## config.mk

```make
export PLATFORM = ihp-sg13g2
export DESIGN_NAME = pipe_stage_reg
export DESIGN_NICKNAME = d
export VERILOG_FILES = /design/src/rtl/pipe_stage_reg.sv
export SDC_FILE = /design/constraint.sdc
export NUM_CORES = 1
export LEC_CHECK = 0
export BUFFER_PORTS_ARGS = -buffer_cell sg13g2_buf_4
export CAP_MARGIN = 20
export CORE_MARGIN = 18
export CORE_UTILIZATION = 51
export DETAILED_ROUTE_END_ITERATION = 12
export GPL_TIMING_DRIVEN = 0
export PLACE_DENSITY = 0.92
export RECOVER_POWER = 25
export REMOVE_ABC_BUFFERS = 1
export SYNTH_ARGS = -nofsm -noshare
export SYNTH_HDL_FRONTEND = slang
export SYNTH_SLANG_ARGS = --single-unit
```

## constraint.sdc

```tcl
create_clock -name clk -period 1.3 [get_ports clk]
set_clock_uncertainty 0.15 [all_clocks]
set_input_delay 0 -clock clk [delete_from_list [all_inputs] [get_ports clk]]
set_output_delay 0 -clock clk [all_outputs]
set_load 0.005 [all_outputs]
```

## src/rtl/pipe_stage_reg.sv

```systemverilog
// Elastic DEPTH-stage pipeline register with valid/ready back-pressure, flush-to-bubble and occupancy.
// Optional PIPE_STAT_EN macro adds saturating stall/flush cycle counters as extra output ports.
module pipe_stage_reg #(
    parameter int DATA_W = 160,
    parameter int CTRL_W = 13,
    parameter int DEPTH  = 1
) (
    input  logic              clk,
    input  logic              rst,
    input  logic              in_valid,
    output logic              in_ready,
    input  logic [CTRL_W-1:0] in_ctrl,
    input  logic [DATA_W-1:0] in_data,
    input  logic              flush,
    output logic              out_valid,
    input  logic              out_ready,
    output logic [CTRL_W-1:0] out_ctrl,
    output logic [DATA_W-1:0] out_data,
    output logic [2:0]        occupancy
`ifdef PIPE_STAT_EN
    ,
    output logic [31:0]       stall_cnt,
    output logic [31:0]       flush_cnt
`endif
);

    logic [DEPTH-1:0]  valid_q;
    logic [DEPTH-1:0]  valid_d;
    logic [CTRL_W-1:0] ctrl_q [DEPTH];
    logic [CTRL_W-1:0] ctrl_d [DEPTH];
    logic [DATA_W-1:0] data_q [DEPTH];
    logic [DATA_W-1:0] data_d [DEPTH];
    logic [DEPTH:0]    adv;
    logic              accept;
    logic [2:0]        occ_q;
    logic [2:0]        occ_d;

    // A stage may move if it is empty or anything downstream of it can move.
    always_comb begin
        logic chain;
        chain      = out_ready;
        adv        = '0;
        adv[DEPTH] = out_ready;
        for (int i = DEPTH - 1; i >= 0; i--) begin
            chain  = chain | ~valid_q[i];
            adv[i] = chain;
        end
    end

    assign in_ready = adv[0] & ~flush;
    assign accept   = in_valid & in_ready;

    always_comb begin
        valid_d = valid_q;
        for (int i = 0; i < DEPTH; i++) begin
            ctrl_d[i] = ctrl_q[i];
            data_d[i] = data_q[i];
        end
        if (flush) begin
            valid_d = '0;
            for (int i = 0; i < DEPTH; i++) begin
                ctrl_d[i] = '0;
            end
        end else begin
            if (adv[0]) begin
                valid_d[0] = accept;
                ctrl_d[0]  = accept ? in_ctrl : '0;
                if (accept) begin
                    data_d[0] = in_data;
                end
            end
            // Emptied stages keep stale data but always carry zero control.
            for (int i = 1; i < DEPTH; i++) begin
                if (adv[i]) begin
                    valid_d[i] = valid_q[i-1];
                    ctrl_d[i]  = valid_q[i-1] ? ctrl_q[i-1] : '0;
                    if (valid_q[i-1]) begin
                        data_d[i] = data_q[i-1];
                    end
                end
            end
        end
    end

    always_comb begin
        occ_d = '0;
        for (int i = 0; i < DEPTH; i++) begin
            occ_d = occ_d + 3'(valid_d[i]);
        end
    end

    always_ff @(posedge clk) begin
        if (rst) begin
            valid_q <= '0;
            occ_q   <= '0;
            for (int i = 0; i < DEPTH; i++) begin
                ctrl_q[i] <= '0;
                data_q[i] <= '0;
            end
        end else begin
            valid_q <= valid_d;
            occ_q   <= occ_d;
            for (int i = 0; i < DEPTH; i++) begin
                ctrl_q[i] <= ctrl_d[i];
                data_q[i] <= data_d[i];
            end
        end
    end

    assign out_valid = valid_q[DEPTH-1];
    assign out_ctrl  = ctrl_q[DEPTH-1];
    assign out_data  = data_q[DEPTH-1];
    assign occupancy = occ_q;

`ifdef PIPE_STAT_EN
    // Both counters stick at all-ones rather than wrapping.
    always_ff @(posedge clk) begin
        if (rst) begin
            stall_cnt <= '0;
            flush_cnt <= '0;
        end else begin
            if (out_valid && !out_ready && stall_cnt != 32'hFFFF_FFFF) begin
                stall_cnt <= stall_cnt + 32'd1;
            end
            if (flush && flush_cnt != 32'hFFFF_FFFF) begin
                flush_cnt <= flush_cnt + 32'd1;
            end
        end
    end
`endif

endmodule

```

# After elaboration in Yosys (flattened, before gate mapping)
# Memory sizes are Yosys's and may differ from the RTL's.
# Index checks and enable logic that the tools add are counted.
# word_totals
reg_bits	3
latchBits	0
ramBits	173
rom_bits	0
inputBits	178
output_inout_bits	178
mem_count	2
# memory_table
memory	words	width	rd	rd_ports_with_merged_regs	write_ports	line_no	rtl
data_q	1	160	1	0	1	31	logic [DATA_W-1:0] data_q [DEPTH];
ctrl_q	1	13	1	0	1	29	logic [CTRL_W-1:0] ctrl_q [DEPTH];
# op_classes
n_addsub	0
mul	0
div	0
n_lt_le_gt_ge	0
eq_ne	0
n_shift	0
mux	15
bitwise	5
n_reduce_logical	2
# op_table
operator	count
160-bit two-way mux	4
160-bit OR reduction	1
13-bit two-way mux	4
13-bit OR reduction	1
1-bit two-way mux	7
1-bit bitwise AND	2
1-bit NOT	2
1-bit bitwise OR	1

# Longest topological paths before layout
# Gate-level depths: netlist (run 1).
# depth
depth_word	8
ltp_mapped	7
mapped_depth_nobuf	3

# Worst setup path before layout (run 1)
# Ideal clock, no wire load.
# synth_path
kind	reg-to-reg
start	register, netlist name occupancy[0]
end	memory data_q[0][100]
arrival_time_ns	0.870
required_ns	1.028
path_slack_ns	0.158
stages_incl_launch_ff	8
n_path_buf	4
path_cell_list	dfrbpq_1 -> nor2b_2 -> buf_8 -> nor3_2 -> buf_8 -> buf_16 -> buf_16 -> mux2_1
# synth_rtl
item	line_no
end, declared	31

==> impl_metrics.csv, run 1 <==
group,metric,value,unit
outcome,status,"complete, but fails checks",
outcome,violations,"negative hold slack, max-fanout violations, negative setup slack",
power,sequentialPowerShare,49.9,%
cts,cts_root_buf,"buf_8",
job,maxCapViolations,0,
sta,whs,-0.0384,ns
worst_setup_path,path_common_cell,"buf_8",
cts,numCtsBuffers,49,
placement,placed_area,21800,µm²
floorplan,coreArea,30500,µm²
grt,grt_usage,15.4,%
placement,dp_hpwl,31300,µm
synth,synth_compound_area_share,0.806,%
sta,max_freq,0.717,GHz
power,combPwrFrac,13.2,%
finish,finalInstanceArea,27100,µm²
cts,htree_levels,5,
finish,fin_util,88.9,%
synth,synth_xor_area_share,0,%
drt,wl,58000,µm
finish,regArea,8530,µm²
cts,holdBufCountCts,178,
synth,yosysWarnings,1,
placement,port_buffers,353,
worst_setup_path,path_cells,"nor2b_2 > buf_8 > nor3_2 > buf_8 > buf_8 > buf_16 > buf_16 > mux2_1",
worst_setup_path,worst-setup-path-type,"flop to flop",
synth,synth.cell_area,15800,µm²
finish,antennaDiodeCount,0,
synth,synthMuxAreaShare,18.4,%
drt,postRouteAntennaNets,0,
worst_hold_path,min_to,"data_q[0][78]",
worst_setup_path,rr_worst_depth,8,
grt,grt_pass1_wl,75600,µm
floorplan,die_area,44800,µm²
worst_setup_path,critical_path.max_stage_delay,0.20,ns
sta,fin_crit_sh,107,%
sta,grt_setup_unrepaired,"yes",
worst_hold_path,min_delay_path_depth,5,
sta,worst_slack,-0.0951,ns
synth,avgSynthCellArea,20.6,µm²
drt,dr.first_iter.drc_count,854,
grt,overflow,0,
synth,synthCells,765,
drt,drt-metal2-wl,31100,µm
worst_setup_path,end_kind,"flop",
sta,setup_viol,130,
cts,max-clock-path-buffers,3,
worst_setup_path,path_buf_inv,5,
placement,dp.cells,1322,
power,internal_power,12.6,mW
power,ir_drop,0.00858,V
worst_setup_path,r2r-end,"data_q[0][128]",
synth,ys_ff_latch,174,
cts,clkTransAtPathRegs,0.03,ns
synth,yosysSeqAreaShare,54.1,%
finish,final_nets,1740,
drt,via_per_inst,5.77,
sta,fin_setup_tns,-5.05,ns
worst_setup_path,crit_required,1.40,ns
floorplan,die_height,212,µm
finish,n_fill_cell,742,
grt,antenna_found_initial,0,
power,p_total,15.4,mW
finish,synthToLayoutAreaGrowth,72.0,%
worst_setup_path,r2r_slack,-0.1,ns
worst_setup_path,path_max_fanout,8,
worst_setup_path,start_kind,"flop",
placement,place_ws,-0.829,ns
drt,wl_metal3,22100,µm
drt,dr.pass1.iters,5,
power,power.leakage,560,nW
finish,layout.cells.non_filler,1574,
worst_setup_path,critPathSlowestCell,"dfrbpq_2",
placement,gp_congestion,0.582,
power,switching_share,18.3,%
worst_setup_path,crit_family,"buffers and inverters",
finish,layout_common_cells,"nor2b_1, buf_4, dlygate4sd3_1",
finish,multi_input_area,6110,µm²
drt,metal4RoutedLength,4800,µm
sta,finalHoldViolations,9,
worst_setup_path,cp.arrival,1.49,ns
grt,grt_pass1_vias,8894,
cts,worstSkewPairLatency,0.38,ns
floorplan,nWellTaps,0,
cts,cts.sinks,174,
power,p_switching,2.81,mW
sta,drv_fanout,1,
power,power_density,567,nW/µm²
sta,slew_headroom,91.2,%
drt,wl_per_cell,36.9,µm
floorplan,ioPinCount,356,
finish,final_common_cell,"nor2b_1",
grt,grt_max_degree,17,
worst_hold_path,hold_class,"primary input to flop",
sta,period_needed,1.40,ns
drt,via_count,9081,
synth,synth-simple-area-share,19.6,%
finish,drive_gt1_share,24.1,%
power,clockPowerShare,36.8,%
floorplan,fp-row-count,46,
worst_hold_path,holdCritStartpoint,"flush",
cts,cts_tree,"done",
drt,drc_errors,0,
worst_setup_path,rr_startpoint,"occupancy[0]",
sta,slew_viol_final,0,
floorplan,initial_utilization,51.7,%
sta,tightest_slew,0.220,ns
synth,synth_comb_area_leader,"simple AND/OR/NAND/NOR gates",
floorplan,die_w,212,µm
synth,ys_types,18,
## worst max path at each step
stage,startpoint,end,slack (ns),depth (start not counted)
finish,occupancy[0],data_q[0][128],-0.1,8
global route,occupancy[0],data_q[0][128],-0.11,8
CTS,occupancy[0],data_q[0][87],-0.0006,8
detailed placement,occupancy[0],data_q[0][57],-0.83,9
global placement,occupancy[0],data_q[0][105],-5.43,3
floorplan,occupancy[0],data_q[0][0],-3.56,3
## power groups by stage
| stage | sequential [mW] | combinational [mW] | clock [mW] |
|---|---|---|---|
| after global routing | 7.68 | 2.12 | 5.86 |
| final | 7.67 | 2.03 | 5.66 |
| after global placement | 7.70 | 1.62 | 0 |
| after CTS | 7.66 | 1.86 | 5.50 |
| after detailed placement | 7.71 | 1.39 | 0 |
| after floorplan | 7.69 | 0.756 | 0 |
## sequential cells by signal (all words and copies together) (netlist names)
signal / count
ctrl_q: 13
data_q: 160
occupancy: 1
## routing by layer
layer	share of wire, %	vias up	track usage, %
Metal1	-	4047	-
Metal2	54	4510	41.6
Metal3	38	520	20.9
Metal4	8.3	4	1.76
Metal5	0.086	-	0
## cell families after synthesis
group	Yosys count
AND/OR/NAND/NOR	338
flip-flops	174
multiplexers	160
buffers and inverters	77
AO/OA/AOI/OAI	14
other	2
## worst min-delay path: cells and delay by family
kind | cells | cell delay (ns)
simple gates | 1 | 0.06
buf+inv | 3 | 0.26
mux | 1 | 0.09
## final cells by class
type	instances	share of cell area [%]
multi-input cells	512	22.6
tie cells	176	4.72
inverters	15	0.301
repair buffers	634	35.1
flip-flops and latches	174	31.5
clock buffers	49	5.55
clock inverters	14	0.281
## timing repair
action                                  CTS  global route
endpoints found under the setup margin  166           142
pin swaps                                 1             2
setup buffers                             2            10
gates resized for setup                  90            19
hold endpoints to repair                174            10
## cells in the mapped netlist, drive strengths merged
cell / instances / area [µm²]
tielo: 1 / 7.26
dfrbpq: 174 / 8520
nand3: 13 / 118
nor2b: 321 / 2920
nand3b: 1 / 12.7
buf: 62 / 1020
o21ai: 14 / 127
nor3: 1 / 16.3
tiehi: 1 / 7.26
inv: 15 / 81.6
mux2: 160 / 2900
nor2: 2 / 18.1
No activity file was read; power rests on OpenSTA's default activity.
==> run 2: changes to the inputs <==
--- a/config.mk
+++ b/config.mk
@@ -5,13 +5,13 @@
 export SDC_FILE = /design/constraint.sdc
 export NUM_CORES = 1
 export LEC_CHECK = 0
-export BUFFER_PORTS_ARGS = -buffer_cell sg13g2_buf_4
 export CAP_MARGIN = 20
 export CORE_MARGIN = 18
-export CORE_UTILIZATION = 51
+export CORE_UTILIZATION = 60
 export DETAILED_ROUTE_END_ITERATION = 12
+export DONT_BUFFER_PORTS = 1
 export GPL_TIMING_DRIVEN = 0
-export PLACE_DENSITY = 0.92
+export PLACE_DENSITY = 0.88
 export RECOVER_POWER = 25
 export REMOVE_ABC_BUFFERS = 1
 export SYNTH_ARGS = -nofsm -noshare
==> impl_metrics.csv, run 2 <==
group,metric,value,unit
placement,port_buffers,0,
placement,gp_congestion,0.605,
synth,avgSynthCellArea,20.6,µm²
floorplan,fp-row-count,42,
floorplan,ioPinCount,356,
outcome,stop_error,"[ERROR DPL-0033] detailed placement checks failed during check placement.",
sta,worst_endpoint_kind,"register input",
synth,ys_ff_latch,174,
cts,cts.sinks,174,
cts,cts_root_buf,"buf_8",
synth,post-synth-top-area-fraction,54.1,%
placement,place_ws,-1.00,ns
synth,synth_commonest_cells,"nor2b_1, dfrbpq_1, mux2_1, buf_1, inv_1",
synth,synthCells,765,
synth,ys.flop_type,"dfrbpq_1",
outcome,haltStage,"5_1_grt",
floorplan,die_height,198,µm
cts,numCtsBuffers,49,
synth,ys_types,18,
outcome,status,"did not finish",
synth,yosysWarnings,1,
cts,htree_levels,5,
sta,worst_endpoint,"data_q[0][143]$_SDFFE_PP0P_/D",
synth,synth_area_leaders,"dfrbpq_1, mux2_1, nor2b_1",
cts,max-clock-path-buffers,3,
floorplan,die_w,198,µm
placement,dp.cells,913,
placement,dp_hpwl,24200,µm
synth,yosysMostFrequentCell,"nor2b_1",
synth,synth.cell_area,15800,µm²
floorplan,initial_utilization,61.3,%
synth,yosysSeqAreaShare,54.1,%
grt,antenna_found_initial,0,
grt,grt_max_degree,322,
synth,synth_area_leader_cell,"dfrbpq_1",
-- run 2: cell counts after synthesis --
Identical to the previous run, type by type.
-- run 2: repair_timing --
| item | in CTS |
|---|---|
| gates resized for setup | 94 |
| setup buffers | 6 |
| hold buffers | 198 |
| endpoints found under the setup margin | 161 |
| endpoints found under the hold margin | 175 |
| pin swaps | 1 |
| cloned | 0 |
-- run 2: cells by family after synthesis --
| kind of cell | synth area share, % |
|---|---|
| simple gates | 19.6 |
| flops | 54.1 |
| mux | 18.4 |
| buf+inv | 6.99 |
| compound gates | 0.806 |
| other cells | 0.0922 |
-- run 2: metrics by stage --
step	utilization, %	cell area, µm²	TNS, ns
floorplan	-	16000	-569.41
global placement	62.3	16000	-835.36
detailed placement	63.3	16300	-95.76
CTS	84.6	21700	-9.27
==> run 3: changes to the inputs <==
--- a/config.mk
+++ b/config.mk
@@ -7,11 +7,11 @@
 export LEC_CHECK = 0
 export CAP_MARGIN = 20
 export CORE_MARGIN = 18
-export CORE_UTILIZATION = 60
+export CORE_UTILIZATION = 40
 export DETAILED_ROUTE_END_ITERATION = 12
 export DONT_BUFFER_PORTS = 1
 export GPL_TIMING_DRIVEN = 0
-export PLACE_DENSITY = 0.88
+export PLACE_DENSITY_LB_ADDON = 0.15
 export RECOVER_POWER = 25
 export REMOVE_ABC_BUFFERS = 1
 export SYNTH_ARGS = -nofsm -noshare
==> impl_metrics.csv, run 3 (synthesis gave the netlist of run 1 again) <==
group,metric,value,unit
floorplan,die_w,234,µm
finish,largest_register_ffs,160,
worst_setup_path,r2r-end,"data_q[0][130]",
finish,final_common_cell,"dlygate4sd3_1",
floorplan,die_area,55000,µm²
power,sequentialPowerShare,52.2,%
placement,gp_congestion,0.567,
placement,dp_hpwl,24600,µm
drt,wl,42600,µm
power,p_switching,2.37,mW
grt,grt_pass1_vias,6489,
grt,grt_usage,8.58,%
sta,slew_headroom,92.3,%
finish,layout_common_cells,"dlygate4sd3_1, nor2b_1, tiehi",
cts,cts_tree,"done",
floorplan,die_height,234,µm
floorplan,coreArea,38900,µm²
finish,fin_util,65.7,%
drt,wl_per_cell,30.2,µm
drt,via_per_inst,5.05,
sta,drv_fanout,2,
worst_setup_path,r2r_slack,0.003,ns
grt,grt_pass1_wl,52500,µm
finish,synthToLayoutAreaGrowth,62.1,%
drt,dr.pass1.iters,4,
placement,port_buffers,0,
power,combPwrFrac,10.7,%
worst_hold_path,hold_class,"primary input to flop",
grt,grt_max_degree,322,
sta,fin_crit_sh,99.7,%
sta,max_freq,0.771,GHz
worst_setup_path,end_kind,"flop",
finish,final_nets,1575,
sta,period_needed,1.30,ns
worst_hold_path,min_to,"occupancy[0]",
cts,cts.sinks,174,
floorplan,fp-row-count,52,
drt,drc_errors,0,
sta,tightest_slew,0.192,ns
floorplan,ioPinCount,356,
worst_setup_path,worst-setup-path-type,"flop to flop",
worst_setup_path,crit_required,1.40,ns
worst_setup_path,cp.arrival,1.40,ns
sta,slew_viol_final,0,
power,internal_power,12.4,mW
placement,dp.cells,911,
worst_setup_path,path_max_fanout,6,
sta,finalHoldViolations,0,
finish,drive_gt1_share,6.25,%
worst_setup_path,start_kind,"flop",
power,power_density,579,nW/µm²
drt,via_count,7117,
power,power.leakage,1120,nW
outcome,status,"complete, but fails checks",
power,clockPowerShare,37.1,%
cts,numCtsBuffers,49,
floorplan,initial_utilization,40.5,%
drt,dr.first_iter.drc_count,364,
finish,antennaDiodeCount,0,
worst_hold_path,min_delay_path_depth,3,
job,maxCapViolations,0,
cts,clkTransAtPathRegs,0.03,ns
cts,htree_levels,5,
grt,overflow,0,
placement,place_ws,-0.853,ns
finish,layout.cells.non_filler,1409,
cts,max-clock-path-buffers,3,
drt,drt-metal2-wl,23500,µm
cts,cts_root_buf,"buf_8",
worst_setup_path,rr_worst_depth,7,
cts,worstSkewPairLatency,0.37,ns
floorplan,nWellTaps,0,
drt,wl_metal3,18200,µm
finish,top_register,"data_q",
sta,worst_slack,0.00350,ns
drt,metal4RoutedLength,832,µm
power,switching_share,16.0,%
worst_setup_path,rr_startpoint,"occupancy[0]",
sta,setup_viol,0,
drt,postRouteAntennaNets,0,
worst_hold_path,holdCritStartpoint,"in_valid",
grt,antenna_found_initial,0,
outcome,violations,"max-fanout violations",
power,ir_drop,0.00876,V
power,p_total,14.8,mW
[run 3: layout make-up]
type                    instances  area [µm²]
fillers                      1717       13300
flip-flops and latches        174        8530
repair buffers                469        7950
multi-input cells             512        6110
clock buffers                  49        1500
tie cells                     176        1280
inverters                      15        81.6
clock inverters                14        76.2
[run 3: metrics by stage]
stage | instance area (µm²) | setup TNS [ns] | hold slack [ns]
floorplan | 16000 | -569.41 | -0.123
global placement | 16000 | -900.75 | -0.111
detailed placement | 16200 | -72.95 | -0.112
CTS | 21900 | -2.61 | -0.415
global route | 25500 | -0.236 | 0.00829
finish | 25500 | 0 | 0.0300
[run 3: what timing repair did]
item,4_1_cts,5_1_grt
hold buffers,198,216
pin swaps,1,1
setup endpoints to repair,159,156
setup buffers,8,14
cloned,0,0
hold endpoints to repair,175,175
gates resized for setup,99,1
[run 3: worst max-delay path, cell delays in order, from the launching register on]
cell	delay, ns
dfrbpq_2	0.20
nor2b_2	0.11
nor3_2	0.16
buf_8	0.15
buf_16	0.08
buf_16	0.07
buf_1	0.09
mux2_1	0.17
[run 3: power groups by stage]
| stage | Combinational (mW) | Sequential (mW) | Clock (mW) |
|---|---|---|---|
| after floorplan | 0.756 | 7.69 | 0 |
| after global placement | 0.915 | 7.78 | 0 |
| after detailed placement | 0.637 | 7.78 | 0 |
| after CTS | 1.13 | 7.72 | 5.58 |
| after global routing | 1.67 | 7.74 | 5.83 |
| final | 1.58 | 7.72 | 5.49 |
[run 3: how the worst max path moves through the flow]
stage | startpoint | endpoint | slack (ns) | depth (start not counted)
3_3_place_gp | occupancy[0] | data_q[0][3] | -5.66 | 3
3_5_place_dp | occupancy[0] | data_q[0][103] | -0.85 | 8
4_1_cts | occupancy[0] | data_q[0][89] | -0.05 | 8
2_1_floorplan | occupancy[0] | data_q[0][0] | -3.56 | 3
5_1_grt | occupancy[0] | data_q[0][130] | -0.03 | 7
6_report | occupancy[0] | data_q[0][130] | 0.003 | 7
[run 3: metal layers]
metal | vias up | track usage [%] | share of wire, %
Metal5 | - | 0 | 0.0094
Metal2 | 3301 | 21.3 | 55
Metal4 | 2 | 0 | 2.0
Metal1 | 3701 | - | -
Metal3 | 113 | 13.8 | 43
==> run 4: changes to the inputs <==
--- a/config.mk
+++ b/config.mk
@@ -7,7 +7,8 @@
 export LEC_CHECK = 0
 export CAP_MARGIN = 20
 export CORE_MARGIN = 18
-export CORE_UTILIZATION = 40
+export CORE_UTILIZATION = 30
+export CTS_BUF_LIST = sg13g2_buf_2 sg13g2_buf_4 sg13g2_buf_8
 export DETAILED_ROUTE_END_ITERATION = 12
 export DONT_BUFFER_PORTS = 1
 export GPL_TIMING_DRIVEN = 0
==> constraint.sdc (replaced) <==
create_clock -name clk -period 1.65 [get_ports clk]
set_clock_uncertainty 0.15 [all_clocks]
set_input_delay 0 -clock clk [delete_from_list [all_inputs] [get_ports clk]]
set_output_delay 0 -clock clk [all_outputs]
set_load 0.005 [all_outputs]
==> impl_metrics.csv, run 4 (synthesis gave the netlist of run 1 again) <==
group,metric,value,unit
outcome,status,"complete, but fails checks",
outcome,violations,"negative hold slack, max-fanout violations",
drt,dr.pass1.iters,4,
drt,via_count,6196,
grt,antenna_found_initial,0,
finish,layout.cells.non_filler,1258,
finish,largest_register_ffs,160,
grt,busiest_layer,"Metal2",
placement,dp_hpwl,25600,µm
cts,cts.sinks,174,
worst_setup_path,start_kind,"flop",
finish,final_common_cell,"nor2b_1",
sta,tightest_slew,0.211,ns
floorplan,coreArea,51800,µm²
finish,layout_common_cells,"nor2b_1, dlygate4sd3_1, dfrbpq_1, tiehi, mux2_1",
job,maxCapViolations,0,
worst_setup_path,r2r_slack,0.07,ns
power,ir_drop,0.00503,V
drt,wl_per_cell,30.1,µm
drt,dr.first_iter.drc_count,230,
floorplan,die_area,70300,µm²
worst_setup_path,path_max_fanout,8,
worst_hold_path,holdCritStartpoint,"rst",
floorplan,ioPinCount,356,
sta,slew_headroom,91.6,%
cts,worstSkewPairLatency,0.30,ns
sta,drv_fanout,2,
sta,whs,-0.190,ns
grt,grt_use_metal3,11.9,%
worst_hold_path,hold_class,"primary input to flop",
drt,drt-metal2-wl,19600,µm
grt,use_metal2,14.8,%
sta,max_freq,0.631,GHz
finish,synthToLayoutAreaGrowth,41.8,%
drt,drc_errors,0,
grt,grt_max_degree,322,
placement,gp_congestion,0.551,
sta,grt_setup_unrepaired,"yes",
worst_setup_path,r2r-end,"ctrl_q[0][6]",
power,p_total,10.6,mW
cts,numCtsBuffers,49,
worst_setup_path,critical_path.max_stage_delay,0.38,ns
cts,cts_tree,"done",
grt,grt_pass1_vias,6603,
worst_setup_path,cp.arrival,1.62,ns
worst_setup_path,rr_worst_depth,7,
drt,via_per_inst,4.93,
finish,final_nets,1424,
grt,grt_pass1_wl,51600,µm
floorplan,initial_utilization,30.4,%
placement,port_buffers,0,
floorplan,die_w,265,µm
grt,gr-usage-metal4,0,%
cts,max-clock-path-buffers,3,
finish,n_fill_cell,3019,
worst_hold_path,min_to,"data_q[0][14]",
grt,grt_usage,6.60,%
worst_setup_path,critPathSlowestCell,"dlygate4sd3_1",
drt,postRouteAntennaNets,0,
worst_setup_path,path_cells,"nor2b_2 > buf_2 > buf_4 > nand3b_1 > buf_4 > o21ai_1 > dlygate4sd3_1",
floorplan,nWellTaps,0,
finish,drive_gt1_share,6.68,%
floorplan,fp-row-count,60,
sta,finalHoldViolations,94,
worst_hold_path,min_delay_path_depth,2,
sta,setup_viol,0,
placement,dp.cells,911,
floorplan,die_height,265,µm
finish,top_register,"data_q",
drt,wl_metal3,18300,µm
sta,slew_viol_final,0,
worst_setup_path,crit_required,1.68,ns
drt,metal4RoutedLength,45,µm
sta,fin_crit_sh,96.0,%
power,power.leakage,2030,nW
cts,clkTransAtPathRegs,0.03,ns
sta,period_needed,1.58,ns
cts,cts_root_buf,"buf_8",
worst_setup_path,worst-setup-path-type,"flop to flop",
power,power_density,475,nW/µm²
cts,htree_levels,5,
finish,antennaDiodeCount,0,
worst_setup_path,rr_startpoint,"occupancy[0]",
grt,overflow,0,
worst_setup_path,end_kind,"flop",
drt,wl,37900,µm
worst_setup_path,path_common_cell,"buf_4",
run 4: cell count changes in the layout (fill, tap and decap cells not counted):
cell           delta
buf_1            -16
buf_16           -27
buf_2            +10
buf_4            +12
buf_8             +2
dfrbpq_1          +1
dfrbpq_2          -1
dlygate4sd3_1   -132
run 4: metal layers:
layer,vias up,share of wire (%)
Metal3,14,48
Metal4,0,0.12
Metal1,3393,-
Metal5,-,0
Metal2,2789,52
run 4: per-stage QoR:
stage / TNS [ns] / util, % / area [µm²] / setup WS (ns)
CTS: 0 / 40.2 / 20800 / 0.000651
floorplan: -513.41 / - / 16000 / -3.21
detailed placement: -55.41 / 31.3 / 16200 / -0.570
global route: -0.135 / 43.1 / 22300 / -0.0160
finish: 0 / 43.1 / 22300 / 0.0658
global placement: -871.18 / 30.9 / 16000 / -5.53
run 4: critical path, delay by kind of cell (launching register included):
kind                   cells  cell delay [ns]
buffers and inverters      4             0.80
and+or+nand+nor            2             0.23
DFF                        1             0.22
AOI/OAI and AO/OA          1             0.06
run 4: worst max path at each step:
stage	start	cells after the start	end	slack (ns)
after CTS	occupancy[0]	9	data_q[0][19]	0.0007
after floorplan	occupancy[0]	3	data_q[0][0]	-3.21
after global routing	occupancy[0]	9	data_q[0][147]	-0.02
after global placement	occupancy[0]	3	data_q[0][136]	-5.53
final	occupancy[0]	7	ctrl_q[0][6]	0.07
after detailed placement	occupancy[0]	8	data_q[0][24]	-0.57
run 4: area by class of cell:
class	count	area [µm²]	share of cell area, %
Multi-Input combinational cell	512	6110	27.4
Tie cell	176	1280	5.72
Clock buffer	49	1160	5.17
Inverter	15	81.6	0.365
Timing Repair Buffer	318	5110	22.9
Sequential cell	174	8520	38.2
Clock inverter	14	76.2	0.341
run 4: what timing repair did:
| item | 4_1_cts | 5_1_grt |
|---|---|---|
| endpoints found under the setup margin | 158 | 89 |
| hold buffers | 196 | 86 |
| pin swaps | 1 | 0 |
| hold endpoints to repair | 175 | 123 |
| setup buffers | 2 | 2 |
| gates resized for setup | 41 | 12 |
run 4: power breakdown:
group | internal [mW] | total (mW) | switching, mW
registers | 5.96 | 6.08 | 0.114
logic | 0.705 | 0.970 | 0.264
clock network | 2.20 | 3.56 | 1.36
